$ cat src/rtl/uart_rx.sv
// UART receiver: 2-flop synchronised line, start/data/parity/stop sampling,
// single-entry output register with valid/ready handshake and error pulses.
module uart_rx #(
  parameter int unsigned DW       = 8,
  parameter int unsigned SW       = 1,
  parameter logic        IDLE     = 1'b1,
  parameter string       PARITY   = "NONE",
  parameter int unsigned BAUD_DIV = 434
) (
  input  logic          clock,
  input  logic          reset,
  input  logic          rxd,
  output logic [DW-1:0] rx_data,
  output logic          rx_valid,
  input  logic          rx_ready,
  output logic          err_parity,
  output logic          err_frame,
  output logic          err_overrun,
  output logic          busy
);

  localparam int unsigned CW  = $clog2(BAUD_DIV);
  localparam int unsigned IW  = $clog2(DW);
  localparam int unsigned SWW = $clog2(SW + 1);
  localparam logic [CW-1:0]  HALF      = CW'(BAUD_DIV / 2 - 1);
  localparam logic [CW-1:0]  FULL      = CW'(BAUD_DIV - 1);
  localparam logic [IW-1:0]  LAST_IDX  = IW'(DW - 1);
  localparam logic [SWW-1:0] LAST_STOP = SWW'(SW - 1);
  localparam bit PAR_EN  = (PARITY != "NONE");
  localparam bit PAR_ODD = (PARITY == "ODD");

  typedef enum logic [2:0] {
    S_IDLE,
    S_START,
    S_DATA,
    S_PARITY,
    S_STOP,
    S_DONE
  } state_t;

  state_t state, state_n;

  logic           sync1, line, prev;
  logic [CW-1:0]  cnt;
  logic [IW-1:0]  idx;
  logic [SWW-1:0] sidx;
  logic [DW-1:0]  shift;
  logic           par_bad, frm_bad;
  logic           start_edge, half_tick, bit_tick, par_exp, load;

  assign start_edge = (prev == IDLE) && (line != IDLE);
  assign half_tick  = (cnt == HALF);
  assign bit_tick   = (cnt == FULL);
  assign par_exp    = PAR_ODD ? ~^shift : ^shift;
  assign load       = !rx_valid || rx_ready;

  always_ff @(posedge clock) begin
    if (reset) begin
      sync1 <= IDLE;
      line  <= IDLE;
      prev  <= IDLE;
    end else begin
      sync1 <= rxd;
      line  <= sync1;
      prev  <= line;
    end
  end

  always_ff @(posedge clock) begin
    if (reset) state <= S_IDLE;
    else       state <= state_n;
  end

  always_comb begin
    state_n     = state;
    err_parity  = 1'b0;
    err_frame   = 1'b0;
    err_overrun = 1'b0;
    busy        = (state != S_IDLE);
    case (state)
      S_IDLE:   if (start_edge) state_n = S_START;
      S_START:  if (half_tick) state_n = (line == IDLE) ? S_IDLE : S_DATA;
      S_DATA:   if (bit_tick && idx == LAST_IDX) state_n = PAR_EN ? S_PARITY : S_STOP;
      S_PARITY: if (bit_tick) state_n = S_STOP;
      S_STOP:   if (bit_tick && sidx == LAST_STOP) state_n = S_DONE;
      S_DONE: begin
        state_n     = S_IDLE;
        err_parity  = par_bad;
        err_frame   = frm_bad;
        err_overrun = !load;
      end
      default:  state_n = S_IDLE;
    endcase
  end

  always_ff @(posedge clock) begin
    if (reset) begin
      cnt      <= '0;
      idx      <= '0;
      sidx     <= '0;
      shift    <= '0;
      par_bad  <= 1'b0;
      frm_bad  <= 1'b0;
      rx_data  <= '0;
      rx_valid <= 1'b0;
    end else begin
      // cnt restarts at the mid start bit so every later tick lands mid-bit
      if (state == S_IDLE || bit_tick || (state == S_START && half_tick))
        cnt <= '0;
      else
        cnt <= cnt + CW'(1);

      case (state)
        S_START: if (half_tick) begin
          idx     <= '0;
          sidx    <= '0;
          par_bad <= 1'b0;
          frm_bad <= 1'b0;
        end
        S_DATA: if (bit_tick) begin
          shift[idx] <= line;
          idx        <= idx + IW'(1);
        end
        S_PARITY: if (bit_tick) par_bad <= (line != par_exp);
        S_STOP: if (bit_tick) begin
          sidx <= sidx + SWW'(1);
          if (line != IDLE) frm_bad <= 1'b1;
        end
        default: ;
      endcase

      if (state == S_DONE && load) begin
        rx_data  <= shift;
        rx_valid <= 1'b1;
      end else if (rx_valid && rx_ready) begin
        rx_valid <= 1'b0;
      end
    end
  end

endmodule

$ cat config.mk
export PLATFORM = ihp-sg13g2
export DESIGN_NAME = uart_rx
export DESIGN_NICKNAME = d
export VERILOG_FILES = /design/src/rtl/uart_rx.sv
export SDC_FILE = /design/constraint.sdc
export NUM_CORES = 1
export LEC_CHECK = 0
export BUFFER_PORTS_ARGS = -buffer_cell sg13g2_buf_2
export CAP_MARGIN = 20
export CORE_UTILIZATION = 35
export DETAILED_ROUTE_END_ITERATION = 10
export PLACE_DENSITY = 0.52
export SYNTH_ARGS = -nofsm -noshare
export SYNTH_HDL_FRONTEND = slang
export SYNTH_SLANG_ARGS = --single-unit
$ cat constraint.sdc
create_clock -name clock -period 1.55 [get_ports clock]
set_input_delay 0.155 -clock clock [delete_from_list [all_inputs] [get_ports clock]]
set_output_delay 0.155 -clock clock [all_outputs]
set_load 0.02 [all_outputs]
==> results.json, run 1 <==
{
  "synth.cell_area_sq_um": 3730,
  "fin_tns_setup_ns": 0,
  "synthTopCellsByArea": "dfrbpq_1 (50%), nand2_1 (5.4%), a21oi_1 (4.6%)",
  "drv_fanout": 0,
  "regArea_sq_um": 1862,
  "synth_top_area_share_pct": 49.90,
  "postCtsSetupBuffers": 0,
  "dp.cells": 283,
  "multiInputGateArea_sq_um": 1718,
  "layout-drive-gt1-share_pct": 10.20,
  "post_cts_resized": 0,
  "hold_viol": 0,
  "fin_crit_ns": 1.282,
  "yosysSeqAreaShare_pct": 49.90,
  "cp_data_required_time_ns": 1.66,
  "maxCapViolCount": 0,
  "cp_max_fo": 8,
  "grt_max_degree": 9,
  "start_util_pct": 36.95,
  "clkLatencyLatePin_ns": 0.22,
  "hpwl_um": 4552,
  "finalCritPeriodShare_pct": 82.70,
  "synthTopCellsByCount": "dfrbpq_1 (38), nand2_1 (28), nor2_1 (20)",
  "die_h_um": 138.2,
  "finalPower_mw": 1.838,
  "dr_wl_metal4_um": 0,
  "finalSetupViolations": 0,
  "ant_nets": 0,
  "post_drt_via_cell_ratio": 5.306,
  "synth_seq_cells": 38,
  "endpoint_kind": "flop",
  "start_kind": "flop",
  "final_nets": 298,
  "vias": 1560,
  "rsz0062_at_grt": "no",
  "rows": 26,
  "yosys_warnings": 1,
  "die_width_um": 138.2,
  "clk_pin_slew_ns": 0.04,
  "syn_to_final_growth_pct": 14.40,
  "grt_usage_pct": 4.647,
  "wirelength_metal2_um": 3042,
  "grt_antenna_before_repair": 0,
  "ys_types": 32,
  "grt_pass1_wl_um": 10020,
  "synth_cells": 230,
  "holdWs_ns": 0.06339,
  "route.detailed.drc": 0,
  "placement.io_buffers": 16,
  "clock.fmax_mhz": 780.1,
  "dieArea_sq_um": 19110,
  "grt_pass1_vias": 1687,
  "hp-class": "in2reg",
  "synthFlopType": "dfrbpq_1",
  "status": "finished clean",
  "power_density_nw_per_um2": 430.7,
  "finalClockSkew_ns": 0.004400,
  "syn_avg_cell_area_sq_um": 16.22,
  "worst_pin_slew_ns": 0.2896,
  "antennaDiodeCount": 0,
  "slew_viol_final": 0,
  "cts_max_level": 3,
  "route.metal3.wl_um": 2832,
  "core-area_sq_um": 10100,
  "path_class": "reg2reg",
  "power.leakage_nw": 372.1,
  "cts_buffer_depth": 2,
  "arrival_ns": 1.39,
  "num-fill-cells": 648,
  "drt_iter0_markers": 43,
  "synth_most_common_cell": "dfrbpq_1",
  "numCtsBuffers": 9,
  "root_buffer": "buf_4",
  "cts_hold_buf": 0,
  "yosys.area.top_type": "dfrbpq_1",
  "fin_cells": 294,
  "cts.sinks": 38,
  "totalWireLength_um": 5874,
  "overflow": 0,
  "ioPinCount": 17,
  "wl_per_cell_um": 19.98,
  "tapCellCount": 0,
  "place.gp.congestion": 0.4625,
  "utilization_pct": 42.27,
  "relSlewSlack_pct": 88.45,
  "first_pass_iters": 4,
  "vdd_drop_max_mv": 9.205,
  "cts_tree": "done"
}
-- metal layers --
| layer | GRT usage, % | up-vias | part of all wire [%] |
|---|---|---|---|
| Metal1 | - | 899 | - |
| Metal2 | 11.13 | 661 | 52 |
| Metal3 | 7.847 | 0 | 48 |
| Metal4 | 0 | 0 | 0 |
| Metal5 | 0 | - | 0 |
-- placed cells by master (no fill, tap or decap), types with 3 or more instances in the layout --
master,instances
a21oi_1,19
a221oi_1,3
and2_1,10
and4_1,3
buf_1,12
buf_2,16
buf_4,9
dfrbpq_1,38
inv_1,9
mux2_1,8
nand2_1,28
nand2b_1,3
nand3_1,11
nand4_1,6
nor2_1,20
nor2b_1,13
nor3_1,9
o21ai_1,4
or2_1,7
tiehi,38
xnor2_1,10
xor2_1,5
-- through the flow --
| stage | setup slack [ns] | instance area (sq um) |
|---|---|---|
| 6_report | 0.2681 | 4267 |
| 5_1_grt | 0.1417 | 4267 |
| 4_1_cts | 0.2572 | 4267 |
| 3_5_place_dp | 0.2661 | 4126 |
| 3_3_place_gp | 0.2980 | 4126 |
| 2_1_floorplan | 0.3886 | 3999 |
-- worst max-delay path: stages (launching register included) --
cell and delay [ns]:
dfrbpq_1 0.26, and3_2 0.19, and4_2 0.22, nand3b_1 0.17, nor3_1 0.14, mux2_1 0.18
-- power breakdown --
part | total, mW | internal, mW | switching (mW)
clock | 0.440 | 0.217 | 0.223
sequential | 1.33 | 1.33 | 0.00517
combinational | 0.0675 | 0.0221 | 0.0454
total | 1.84 | 1.56 | 0.274
-- cell type report --
type | instances | share of cell area (%)
Inverter | 7 | 0.8929
Clock buffer | 9 | 3.061
Multi-Input combinational cell | 172 | 40.26
Sequential cell | 38 | 43.62
Tie cell | 38 | 6.463
Clock inverter | 2 | 0.2551
Timing Repair Buffer | 28 | 5.442
-- sequential cells by signal, indices dropped and copies added (netlist names) --
register and flops:
prev 1, sync1 1, frm_bad 1, state 3, par_bad 1, rx_valid 1, sidx 1, idx 3
cnt 9, line 1, rx_data 8, shift 8
-- worst paths after layout --
path         startpoint  endpoint  slack, ns  cells after the start
max              cnt[5]  shift[6]       0.27                      5
min               reset  rx_valid       0.06                      2
max reg2reg      cnt[5]  shift[6]       0.27                      5
min reg2reg       sync1      line       0.29                      1
-- kinds of logic (layout without fill, tap and decap cells) --
| kind of cell | Yosys count | count (layout) | share of synthesized area (%) |
|---|---|---|---|
| AOI/OAI and AO/OA | 28 | 28 | 7.392 |
| xor gates and xnor gates | 15 | 15 | 5.837 |
| buffers and inverters | 19 | 46 | 3.842 |
| DFF | 38 | 38 | 49.90 |
| muxes | 8 | 8 | 3.891 |
| other | 1 | 38 | 0.1946 |
| and+or+nand+nor | 121 | 121 | 28.94 |
Note: power is estimated with default switching activity, not from simulation.
==> inputs of run 2 (changes only) <==
==> constraint.sdc (replaced) <==
create_clock -name clock -period 1.2 [get_ports clock]
set_input_delay 0.12 -clock clock [delete_from_list [all_inputs] [get_ports clock]]
set_output_delay 0.12 -clock clock [all_outputs]
set_load 0.02 [all_outputs]
==> run 2 against run 1 <==
Flip-flop and latch count stayed put. Total power up 30%. Cell area up 4.5%. Highest routed layer is now Metal4. Cell count is 6.1% higher. Core utilization up 1.9 points. Largest cell class unchanged. Global-route usage decreased by 0.068 points.
==> results.json, run 2 (synthesis gave the netlist of run 1 again) <==
{
  "status": "finished clean",
  "cts_tree": "done",
  "route.metal3.wl_um": 2812,
  "grt_max_degree": 9,
  "fin_cells": 312,
  "core-area_sq_um": 10100,
  "grt_pass1_wl_um": 9698,
  "ioPinCount": 17,
  "finalWorstSetupSlack_ns": 0.04006,
  "syn_to_final_growth_pct": 19.55,
  "vdd_drop_max_mv": 2.486,
  "wirelength_metal2_um": 3123,
  "drt_iter0_markers": 74,
  "finalClockSkew_ns": 0.003355,
  "power_density_nw_per_um2": 533.9,
  "hp-class": "in2reg",
  "placement.io_buffers": 16,
  "numCtsBuffers": 9,
  "totalWireLength_um": 5967,
  "layout-drive-gt1-share_pct": 15.38,
  "place_area_sq_um": 4229,
  "antennaDiodeCount": 0,
  "arrival_ns": 1.27,
  "vias": 1629,
  "start_kind": "flop",
  "root_buffer": "buf_4",
  "die_width_um": 138.2,
  "regArea_sq_um": 1869,
  "routed.top_layer": "Metal4",
  "cts.sinks": 38,
  "place.gp.congestion": 0.4648,
  "final_common_cell": "tiehi",
  "worst_pin_slew_ns": 0.2925,
  "drv_fanout": 0,
  "crit_slowest_cell": "dfrbpq_2",
  "dp.cells": 296,
  "top_regs": "cnt: 9 flops, rx_data: 8 flops, shift: 8 flops",
  "final_cell_mix": "tiehi (38), dfrbpq_1 (34), nand2_1 (28), buf_1 (24), buf_2 (21)",
  "grt_pass1_vias": 1667,
  "largest_register": "cnt",
  "hold_viol": 0,
  "die_h_um": 138.2,
  "fin_crit_ns": 1.160,
  "holdWs_ns": 0.05856,
  "cp_max_fo": 5,
  "post_drt_via_cell_ratio": 5.221,
  "dr_wl_metal4_um": 31,
  "path_class": "reg2reg",
  "endpoint_kind": "flop",
  "largest_register_ffs": 9,
  "power.leakage_nw": 363.9,
  "dpl_worst_slack_ns": -0.003874,
  "clk_pin_slew_ns": 0.04,
  "cts_hold_buf": 0,
  "grt_usage_pct": 4.579,
  "rows": 26,
  "finalCritPeriodShare_pct": 96.66,
  "cp_data_required_time_ns": 1.31,
  "cp_cell_sequence": "and3_2 -> and4_2 -> nand3b_1 -> buf_4 -> buf_1 -> nor2_1 -> mux2_1",
  "cts_max_level": 3,
  "rsz0062_at_grt": "yes",
  "hp-start": "rxd",
  "slew_viol_final": 0,
  "multiInputGateArea_sq_um": 1756,
  "wl_per_cell_um": 19.13,
  "final_nets": 316,
  "num-fill-cells": 633,
  "relSlewSlack_pct": 88.34,
  "tapCellCount": 0,
  "utilization_pct": 44.18,
  "fin_area_sq_um": 4460,
  "start_util_pct": 36.95,
  "grt_antenna_before_repair": 0,
  "clkLatencyLatePin_ns": 0.23,
  "finalSetupViolations": 0,
  "overflow": 0,
  "hpwl_um": 4684,
  "dieArea_sq_um": 19110,
  "r2r_start": "cnt[5]",
  "crit_path_start": "cnt[5]",
  "maxCapViolCount": 0,
  "ant_nets": 0,
  "route.detailed.drc": 0,
  "critPathMaxStageDelay_ns": 0.20,
  "first_pass_iters": 4,
  "clock.fmax_mhz": 862.1,
  "cts_buffer_depth": 2
}
==> run 2: changes by cell type in the layout (fill, tap and decap cells not counted), sizes merged <==
cell and change:
buf +18
==> run 2: path summary, 6_finish.rpt <==
path | cells after the start | to | slack (ns)
setup / recovery | 7 | shift[2] | 0.04
hold / removal | 2 | sync1 | 0.06
setup reg to reg | 7 | shift[2] | 0.04
hold reg to reg | 1 | line | 0.28
==> run 2: per-layer routing <==
layer / up-vias / global-route usage (%)
Metal4: 0 / 0
Metal5: - / 0
Metal1: 933 / -
Metal2: 686 / 11.08
Metal3: 10 / 7.646
==> run 2: layout make-up <==
class | instances | share of cell area (%)
tie | 38 | 6.184
inverter | 7 | 0.8544
multi-input combinational | 172 | 39.38
clock buffer | 9 | 2.929
sequential | 38 | 41.90
timing repair buffer | 46 | 8.503
clock inverter | 2 | 0.2441
==> run 2: stage by stage <==
| stage | setup TNS [ns] | power (mW) |
|---|---|---|
| finish | 0 | 2.381 |
| global route | -0.08247 | 2.468 |
| CTS | 0 | 2.407 |
| global placement | 0 | 1.828 |
| floorplan | 0 | 1.804 |
| detailed placement | -0.003874 | 1.827 |
==> run 2: where the power goes <==
group	internal [mW]	switching [mW]	total (mW)
registers	1.71	0.00754	1.72
logic	0.0329	0.0565	0.0894
clock network	0.280	0.292	0.572
==> run 2: worst max-delay path, delay by kind of cell, from the launching register on <==
kind | cells | cell delay, ns
AND/OR/NAND/NOR | 4 | 0.51
flip-flops | 1 | 0.20
buffers and inverters | 2 | 0.17
multiplexers | 1 | 0.16
==> run 2: what timing repair did <==
item                                    4_1_cts  5_1_grt
hold endpoints to repair                      0        0
resized for setup                             1       11
endpoints found under the setup margin        2       16
setup buffers                                 1        4
pin swaps                                     0        8
==> inputs of run 3 (changes only) <==
--- a/config.mk
+++ b/config.mk
@@ -6,9 +6,10 @@
 export NUM_CORES = 1
 export LEC_CHECK = 0
 export BUFFER_PORTS_ARGS = -buffer_cell sg13g2_buf_2
-export CAP_MARGIN = 20
+export CORE_MARGIN = 20
 export CORE_UTILIZATION = 35
 export DETAILED_ROUTE_END_ITERATION = 10
+export GPL_TIMING_DRIVEN = 0
 export PLACE_DENSITY = 0.52
 export SYNTH_ARGS = -nofsm -noshare
 export SYNTH_HDL_FRONTEND = slang
==> run 3 against run 2 <==
Clock-buffer cell count unchanged. Critical path depth decreased by 2. Fmax increased by 0.50%. Cell area increased by 3.5%. Die area increased by 7.4%. Flip-flop and latch count unchanged. Via count increased by 4.8%. Sequential power about the same. Critical path type unchanged. Largest cell class unchanged. Largest power group unchanged.
==> results.json, run 3 (synthesis gave the netlist of run 1 again) <==
{
  "finalWorstSetupSlack_ns": 0.04581,
  "power.leakage_nw": 354.6,
  "start_kind": "flop",
  "critical_path.top_delay_family": "simple AND/OR/NAND/NOR gates",
  "overflow": 0,
  "r2r_slack_ns": 0.05,
  "final_common_cell": "tiehi",
  "p_sw_uw": 364.6,
  "worst_pin_slew_ns": 0.2875,
  "layout-drive-gt1-share_pct": 19.87,
  "top_regs": "cnt: 9 flops, rx_data: 8 flops, shift: 8 flops",
  "ant_nets": 0,
  "largest_register": "cnt",
  "utilization_pct": 45.72,
  "wl_per_cell_um": 20.91,
  "hpwl_um": 4874,
  "worst-path-buf-inv": 0,
  "dpl_worst_slack_ns": -0.2848,
  "grt_max_degree": 9,
  "drv_fanout": 0,
  "cp_max_fo": 5,
  "antennaDiodeCount": 0,
  "rows": 26,
  "grt_usage_pct": 4.803,
  "final_nets": 321,
  "p_comb_share_pct": 5.1,
  "final_cell_mix": "tiehi (38), dfrbpq_1 (33), nand2_1 (26), buf_2 (22), buf_1 (21)",
  "die_width_um": 143.2,
  "post_drt_via_cell_ratio": 5.385,
  "vias": 1707,
  "power_density_nw_per_um2": 522.2,
  "maxCapViolCount": 0,
  "root_buffer": "buf_4",
  "crit_slowest_cell": "dfrbpq_1",
  "finalSetupViolations": 0,
  "slew_viol_final": 0,
  "cp_cell_sequence": "nor2b_2 -> and4_2 -> and3_2 -> nand3_1 -> mux2_1",
  "finalCritPeriodShare_pct": 96.18,
  "arrival_ns": 1.27,
  "fin_crit_ns": 1.154,
  "internal_power_mw": 2.045,
  "switching_share_pct": 15.12,
  "largest_register_ffs": 9,
  "numCtsBuffers": 9,
  "hp-class": "in2reg",
  "grt_antenna_before_repair": 0,
  "cp_data_required_time_ns": 1.31,
  "core-area_sq_um": 10100,
  "cts_max_level": 3,
  "clk_pin_slew_ns": 0.04,
  "vdd_drop_max_mv": 5.661,
  "tapCellCount": 0,
  "cts.sinks": 38,
  "hold_viol": 0,
  "placement.io_buffers": 16,
  "finalPower_mw": 2.410,
  "ioPinCount": 17,
  "cts_tree": "done",
  "grt_pass1_wl_um": 10750,
  "first_pass_iters": 4,
  "fin_tns_setup_ns": 0,
  "seq_power_share_pct": 71.3,
  "relSlewSlack_pct": 88.54,
  "dieArea_sq_um": 20520,
  "p_clk_share_pct": 23.6,
  "clkLatencyLatePin_ns": 0.23,
  "critPathMaxStageDelay_ns": 0.21,
  "clock.fmax_mhz": 866.4,
  "totalWireLength_um": 6627,
  "num-fill-cells": 644,
  "holdWs_ns": 0.05570,
  "route.detailed.drc": 0,
  "endpoint_kind": "flop",
  "drt_iter0_markers": 97,
  "finalClockSkew_ns": 0.005280,
  "syn_to_final_growth_pct": 23.74,
  "grt_pass1_vias": 1852,
  "cts_buffer_depth": 2,
  "place.gp.congestion": 0.4609,
  "path_class": "reg2reg",
  "die_h_um": 143.2,
  "status": "finished clean",
  "start_util_pct": 36.95
}
==> run 3: layout make-up <==
cell class / count / area (sq um) / area share, %
repair buffers: 41 / 393.7 / 8.530
multi-input cells: 172 / 1794 / 38.88
clock inverters: 2 / 10.89 / 0.2358
inverters: 7 / 38.10 / 0.8255
clock buffers: 9 / 130.6 / 2.830
flip-flops and latches: 38 / 1871 / 40.53
tie cells: 38 / 275.8 / 5.975
plain buffers: 10 / 101.6 / 2.201
==> run 3: power by group through the flow <==
| stage | registers, mW | logic, mW | clock network [mW] |
|---|---|---|---|
| floorplan | 1.74 | 0.0690 | 0 |
| global placement | 1.74 | 0.0930 | 0 |
| detailed placement | 1.74 | 0.0998 | 0 |
| CTS | 1.72 | 0.108 | 0.599 |
| global route | 1.72 | 0.138 | 0.645 |
| finish | 1.72 | 0.123 | 0.568 |
==> run 3: routing by layer <==
layer	up-vias	global-route usage, %	wire length (um)
Metal1	949	-	-
Metal2	736	11.51	3399
Metal3	22	8.084	3133
Metal4	0	0	94
Metal5	-	0	0
==> run 3: worst paths after layout <==
kind | from | to | cells after the start
setup / recovery | cnt[7] | shift[7] | 5
hold / removal | rxd | sync1 | 2
hold reg to reg | sync1 | line | 1
setup reg to reg | cnt[7] | shift[7] | 5
==> run 3: metrics by stage <==
| step | instances | cell area (sq um) |
|---|---|---|
| 3_3_place_gp | 283 | 4144 |
| 6_report | 317 | 4616 |
| 5_1_grt | 317 | 4616 |
| 4_1_cts | 309 | 4458 |
| 3_5_place_dp | 292 | 4209 |
| 2_1_floorplan | 267 | 3999 |
==> run 3: repair_timing <==
| action | CTS | global route |
|---|---|---|
| endpoints found under the hold margin | 0 | 0 |
| gates cloned | 0 | 0 |
| gates resized for setup | 18 | 24 |
| setup endpoints to repair | 37 | 35 |
| setup buffers | 7 | 10 |
| hold buffers | 0 | 0 |
| pin swaps | 4 | 7 |
